===== src/rtl/counter_pkg.sv =====
// rtl/counter_pkg.sv - shared state type and width default for counter_ctrl
package counter_pkg;

  localparam int WIDTH_DEF = 32;

  typedef enum logic [1:0] {
    IDLE  = 2'd0,
    RUN   = 2'd1,
    PAUSE = 2'd2,
    DONE  = 2'd3
  } state_t;

endpackage


===== src/rtl/counter_ctrl_if.sv =====
// rtl/counter_ctrl_if.sv - command/status bundle between a controller host and counter_ctrl
// Commands (host -> counter): start, stop, clear, load, load_val, limit, periodic
// Status   (counter -> host): q, busy, done, cnt_en
interface counter_ctrl_if
  import counter_pkg::*;
#(
  parameter int WIDTH = WIDTH_DEF
) ();

  logic             start;
  logic             stop;
  logic             clear;
  logic             load;
  logic [WIDTH-1:0] load_val;
  logic [WIDTH-1:0] limit;
  logic             periodic;
  logic [WIDTH-1:0] q;
  logic             busy;
  logic             done;
  logic             cnt_en;

  modport master (
    output start, stop, clear, load, load_val, limit, periodic,
    input  q, busy, done, cnt_en
  );

  modport slave (
    input  start, stop, clear, load, load_val, limit, periodic,
    output q, busy, done, cnt_en
  );

endinterface


===== src/rtl/cnt_core.sv =====
// rtl/cnt_core.sv - count register with sync clear, sync load and wrap-around increment
// clk      : clock
// reset    : synchronous active-low reset, q returns to 0
// i_en     : increment by one this cycle
// i_clr    : force q to 0 (wins over load and increment)
// i_ld     : load q from i_ld_val (wins over increment)
// i_ld_val : preset value
// o_q      : current count
module cnt_core
  import counter_pkg::*;
#(
  parameter int WIDTH = WIDTH_DEF
) (
  input  logic             clk,
  input  logic             reset,
  input  logic             i_en,
  input  logic             i_clr,
  input  logic             i_ld,
  input  logic [WIDTH-1:0] i_ld_val,
  output logic [WIDTH-1:0] o_q
);

  localparam logic [WIDTH-1:0] ONE = {{(WIDTH-1){1'b0}}, 1'b1};

  logic [WIDTH-1:0] r_q;

  always_ff @(posedge clk) begin
    if (!reset) begin
      r_q <= '0;
    end else if (i_clr) begin
      r_q <= '0;
    end else if (i_ld) begin
      r_q <= i_ld_val;
    end else if (i_en) begin
      r_q <= r_q + ONE;
    end
  end

  assign o_q = r_q;

endmodule


===== src/rtl/counter_ctrl.sv =====
// rtl/counter_ctrl.sv - run/pause/done controller around a wrap-around up counter
// clk   : clock, all state updates on the rising edge
// reset : synchronous active-low reset
// bus   : counter_ctrl_if slave; commands in, q/busy/done/cnt_en out
module counter_ctrl
  import counter_pkg::*;
#(
  parameter int WIDTH = WIDTH_DEF
) (
  input  logic           clk,
  input  logic           reset,
  counter_ctrl_if.slave  bus
);

  state_t           r_state;
  state_t           w_state_nxt;
  logic             r_done;
  logic             w_clr;
  logic             w_ld;
  logic             w_en;
  logic             w_term;
  logic [WIDTH-1:0] w_q;

  cnt_core #(.WIDTH(WIDTH)) u_cnt_core (
    .clk      (clk),
    .reset    (reset),
    .i_en     (w_en),
    .i_clr    (w_clr),
    .i_ld     (w_ld),
    .i_ld_val (bus.load_val),
    .o_q      (w_q)
  );

  // limit is compared live every cycle, so a mid-run change applies immediately
  assign w_term = (r_state == RUN) && (w_q == bus.limit);

  // Command priority is clear > stop > load > start; the one exception is
  // load+start in IDLE, where both take effect.
  always_comb begin
    w_state_nxt = r_state;
    w_clr       = 1'b0;
    w_ld        = 1'b0;
    w_en        = 1'b0;
    if (bus.clear) begin
      w_clr       = 1'b1;
      w_state_nxt = IDLE;
    end else begin
      case (r_state)
        IDLE: begin
          if (!bus.stop) begin
            if (bus.load) w_ld = 1'b1;
            if (bus.start) w_state_nxt = RUN;
          end
        end
        RUN: begin
          // terminal count still fires done when stop arrives the same
          // cycle, but stop decides where the FSM goes
          if (w_term) begin
            if (bus.stop) w_state_nxt = PAUSE;
            else if (bus.periodic) w_clr = 1'b1;
            else w_state_nxt = DONE;
          end else if (bus.stop) begin
            w_state_nxt = PAUSE;
          end else begin
            w_en = 1'b1;
          end
        end
        PAUSE: begin
          if (bus.stop) w_state_nxt = IDLE;
          else if (bus.load) w_ld = 1'b1;
          else if (bus.start) w_state_nxt = RUN;
        end
        DONE: begin
          if (bus.stop) begin
            w_state_nxt = IDLE;
          end else if (bus.load) begin
            w_ld        = 1'b1;
            w_state_nxt = IDLE;
          end else if (bus.start) begin
            w_clr       = 1'b1;
            w_state_nxt = RUN;
          end
        end
        default: w_state_nxt = IDLE;
      endcase
    end
  end

  always_ff @(posedge clk) begin
    if (!reset) begin
      r_state <= IDLE;
      r_done  <= 1'b0;
    end else begin
      r_state <= w_state_nxt;
      r_done  <= w_term & ~bus.clear;
    end
  end

  assign bus.q      = w_q;
  assign bus.done   = r_done;
  assign bus.busy   = (r_state == RUN) || (r_state == PAUSE);
  assign bus.cnt_en = (r_state == RUN);

endmodule


===== src/flat_wrapper.sv =====
// flat-port wrapper written by rule: the top's interface ports become plain ports
module counter_ctrl_flat import counter_pkg::*;
#(
  parameter int WIDTH = WIDTH_DEF
)
  (clk, reset, bus_start, bus_stop, bus_clear, bus_load, bus_load_val, bus_limit, bus_periodic, bus_q, bus_busy, bus_done, bus_cnt_en);
  counter_ctrl_if #(.WIDTH(WIDTH)) bus_i ();
  input  logic clk;
  input  logic reset;
  input wire logic [$bits(bus_i.start)-1:0] bus_start;
  input wire logic [$bits(bus_i.stop)-1:0] bus_stop;
  input wire logic [$bits(bus_i.clear)-1:0] bus_clear;
  input wire logic [$bits(bus_i.load)-1:0] bus_load;
  input wire logic [$bits(bus_i.load_val)-1:0] bus_load_val;
  input wire logic [$bits(bus_i.limit)-1:0] bus_limit;
  input wire logic [$bits(bus_i.periodic)-1:0] bus_periodic;
  output wire logic [$bits(bus_i.q)-1:0] bus_q;
  output wire logic [$bits(bus_i.busy)-1:0] bus_busy;
  output wire logic [$bits(bus_i.done)-1:0] bus_done;
  output wire logic [$bits(bus_i.cnt_en)-1:0] bus_cnt_en;
  assign bus_i.start = bus_start;
  assign bus_i.stop = bus_stop;
  assign bus_i.clear = bus_clear;
  assign bus_i.load = bus_load;
  assign bus_i.load_val = bus_load_val;
  assign bus_i.limit = bus_limit;
  assign bus_i.periodic = bus_periodic;
  assign bus_q = bus_i.q;
  assign bus_busy = bus_i.busy;
  assign bus_done = bus_i.done;
  assign bus_cnt_en = bus_i.cnt_en;
  counter_ctrl #(.WIDTH(WIDTH)) u_core (.clk(clk), .reset(reset), .bus(bus_i));
endmodule

===== config.mk =====
export PLATFORM = asap7
export DESIGN_NAME = counter_ctrl_flat
export DESIGN_NICKNAME = d
export VERILOG_FILES = /design/src/rtl/counter_pkg.sv /design/src/rtl/counter_ctrl_if.sv /design/src/rtl/cnt_core.sv /design/src/rtl/counter_ctrl.sv /design/src/flat_wrapper.sv
export SDC_FILE = /design/constraint.sdc
export NUM_CORES = 1
export LEC_CHECK = 0
export BUFFER_PORTS_ARGS = -buffer_cell BUFx4_ASAP7_75t_R
export CAP_MARGIN = 20
export CORE_MARGIN = 2
export CORE_UTILIZATION = 53
export CORNER = TC
export CTS_BUF_LIST = BUFx4_ASAP7_75t_R
export DETAILED_ROUTE_END_ITERATION = 16
export GPL_TIMING_DRIVEN = 0
export PLACE_DENSITY = 0.83
export SLEW_MARGIN = 20
export SYNTH_ARGS = -nofsm -noshare
export SYNTH_HDL_FRONTEND = slang
export SYNTH_HIERARCHICAL = 1
export SYNTH_MINIMUM_KEEP_SIZE = 0
export SYNTH_SLANG_ARGS = --single-unit

===== constraint.sdc =====
# times in ps, capacitances in fF
create_clock -name clk -period 470 [get_ports clk]
set_clock_uncertainty 20 [all_clocks]
set_input_delay 23.5 -clock clk [delete_from_list [all_inputs] [get_ports clk]]
set_output_delay 23.5 -clock clk [all_outputs]
set_load 10 [all_outputs]

==> impl_metrics.tcl <==
set metrics [dict create \
    outcome "complete, no violations" \
    drtIter0Drc 101 \
    critPathArrivalTime_ps 490 \
    final-max-slew-violation-count 0 \
    cts_max_path_buffers 2 \
    power.leakage_nw 56.9 \
    area_growth_pct 39.2 \
    gpl.final_weighted_congestion 0.595 \
    synthDistinctLibCells 36 \
    rrSetupSlack_ps 11 \
    cts.sinks 35 \
    power.total_mw 0.195 \
    initial_core_util 0.559 \
    routed-via-count 3785 \
    tritoncts.num_buffers 5 \
    die_area_um2 163 \
    timing.critical_path.from_type "flop" \
    io_pins 106 \
    grt-busiest-layer "M2" \
    postSynthNetCount 405 \
    via_to_cell_ratio 6.97 \
    yosysSeqAreaShare 0.251 \
    synthTopCellsByArea "DFFHQNx1 (25%), XNOR2x2 (9.1%), XNOR2x1 (8.2%)" \
    synthesis.instances 334 \
    drt.antenna.violating_nets 0 \
    post-place-ws_ps -2.29 \
    die_height_um 12.8 \
    row_count 31 \
    grt.m4_usage 0.0350 \
    irDropWorstVdd_mv 1.06 \
    first_global_vias 3616 \
    global_routing_usage_on_m2 0.197 \
    h-tree-depth 2 \
    criticalPathCategory "flop to flop" \
    grt_start_max_net_pins 11 \
    path_max_fanout 9 \
    totalWireLength_um 1210 \
    root_buffer_master "BUFx4" \
    hold_viol 0 \
    number_of_i_o_port_buffers 105 \
    power_density_nw_per_um2 3440 \
    die_w_um 12.8 \
    setup_repair_after_global_routing_missed_its_margin "no" \
    m4_length_um 159 \
    relSlewSlack 0.678 \
    worst_setup_hold_path_clk_slew_ps 21 \
    antenna_cells 0 \
    layout_common_cells "BUFx4 (110), BUFx2 (45), DFFHQNx1 (34)" \
    grtUsageTotal 0.0881 \
    hold_crit_path_type "input port to flop" \
    detailedPlacementHpwl_um 984 \
    synth_largest_type_area_fraction 0.251 \
    routed_wire_length_per_instance_um 2.23 \
    wl_m2_um 449 \
    netlist.top_cell.by_area "DFFHQNx1" \
    worstSkewPairLatency_ps 55 \
    tmin_final_ps 459 \
    finalSetupViolCount 0 \
    max_freq_ghz 2.18 \
    global_route.usage.m3 0.166 \
    tritoncts "done" \
    end_kind "flop" \
    drive_above_1_share 0.534 \
    post-route-worst-setup-slack_ps 10.9 \
    count_of_unresolved_drc_violations_after_routing 0 \
    layout.core_utilization 0.779 \
    gr-total-overflow 0 \
    worst_slew_pin_slew_ps 103 \
    m3_length_um 540 \
    average_footprint_of_a_synthesized_cell_um2 0.122 \
    ys_seq_elements 35 \
    yosys_warnings 34 \
    coreArea_um2 72.8 \
    most_frequent_standard_cell_in_the_layout_excluding_fill_and_tap_cells "BUFx4" \
    grt_pass1_wl_um 1870 \
    timing.critical_path.required_ps 501 \
    firstDrtPassIters 4 \
    max_cap_viol_count 0 \
    final_min_period_over_clock_period 0.977 \
    post_synth_instance_area_um2 40.7 \
    nets 552 \
]
## metal layers
layer / up-vias / share of wire
M5: 0 / 0.050
M6: 0 / 0
M7: - / 0
M3: 328 / 0.45
M2: 1958 / 0.37
M4: 61 / 0.13
M1: 1438 / -
## area by class of cell
class                   count  area, um2
fillers                   370       16.1
inverters                  45       2.23
flip-flops and latches     35       10.2
clock inverters             2      0.117
plain buffers              14       1.11
repair buffers            140       13.3
clock buffers               5      0.510
well taps                  62       1.81
multi-input cells         240       27.4
## critical path: stages, from the launching register on
cell	delay, ps
DFFHQNx1	69
INVx2	26
XNOR2x1	26
AND4x1	38
AND5x1	39
AND4x2	43
NOR2x1	31
INVx2	29
OR3x1	37
OR4x1	28
XNOR2x2	35
OA211x2	31
## Yosys cell counts, drive strengths merged
cell type and instances:
INV 45, OR3 20, OA21 16, OR2 7
NAND2 14, AO32 13, AND4 5, XOR2 1
NOR2 22, DFFHQN 35, AOI21 3, AND5 4
AO21 11, OAI21 7, AOI211 1, AND3 8
OA211 9, AO22 12, AND2 17, XNOR2 42
NOR3 4, OR4 11, AOI22 1, OR5 10
BUF 14, AO221 2
## registers in the layout (all words and copies together), names as in the netlist
register,cells
u_core/bus.done,1
u_core/r_state,2
u_core/u_cnt_core/o_q,32
## report_power, final
group / internal (mW) / leakage [nW] / switching [mW] / total (mW)
sequential: 0.0895 / 7.74 / 0.00193 / 0.0915
combinational: 0.0316 / 48.5 / 0.0223 / 0.0539
clock: 0.0204 / 0.699 / 0.0294 / 0.0498
## through the flow
stage	setup TNS, ps	area (um2)	hold WS (ps)	cells
detailed placement	-2.29	53.4	34.3	501
CTS	0	56.5	0.153	541
floorplan	0	40.9	7.83	334
global placement	-2.03	53.4	34.1	501
global route	0	56.7	0.637	543
finish	0	56.7	1.32	543
## cell families after synthesis
family	after synthesis	synth area share
compound gates	75	0.210
xor+xnor	43	0.176
buf+inv	59	0.0767
flops	35	0.251
simple gates	122	0.286
## timing repair
item / in CTS / in global routing
setup buffers: 0 / 2
resized for setup: 1 / 1
endpoints found under the hold margin: 30 / 0
hold buffers: 33 / 0
endpoints found under the setup margin: 2 / 3
pin swaps: 0 / 0
## path summary, 6_finish.rpt
kind | startpoint | endpoint | cells after the start
setup / recovery | u_core/u_cnt_core/o_q[24]$_SDFFE_PP0P_ | u_core/u_cnt_core/o_q[9]$_SDFFE_PP0P_ | 11
setup reg to reg | u_core/u_cnt_core/o_q[24]$_SDFFE_PP0P_ | u_core/u_cnt_core/o_q[9]$_SDFFE_PP0P_ | 11
hold / removal | bus_stop | u_core/r_state[1]$_SDFFE_PP0P_ | 3
hold reg to reg | u_core/u_cnt_core/o_q[18]$_SDFFE_PP0P_ | u_core/u_cnt_core/o_q[18]$_SDFFE_PP0P_ | 2
No activity file was read; power rests on OpenSTA's default activity.
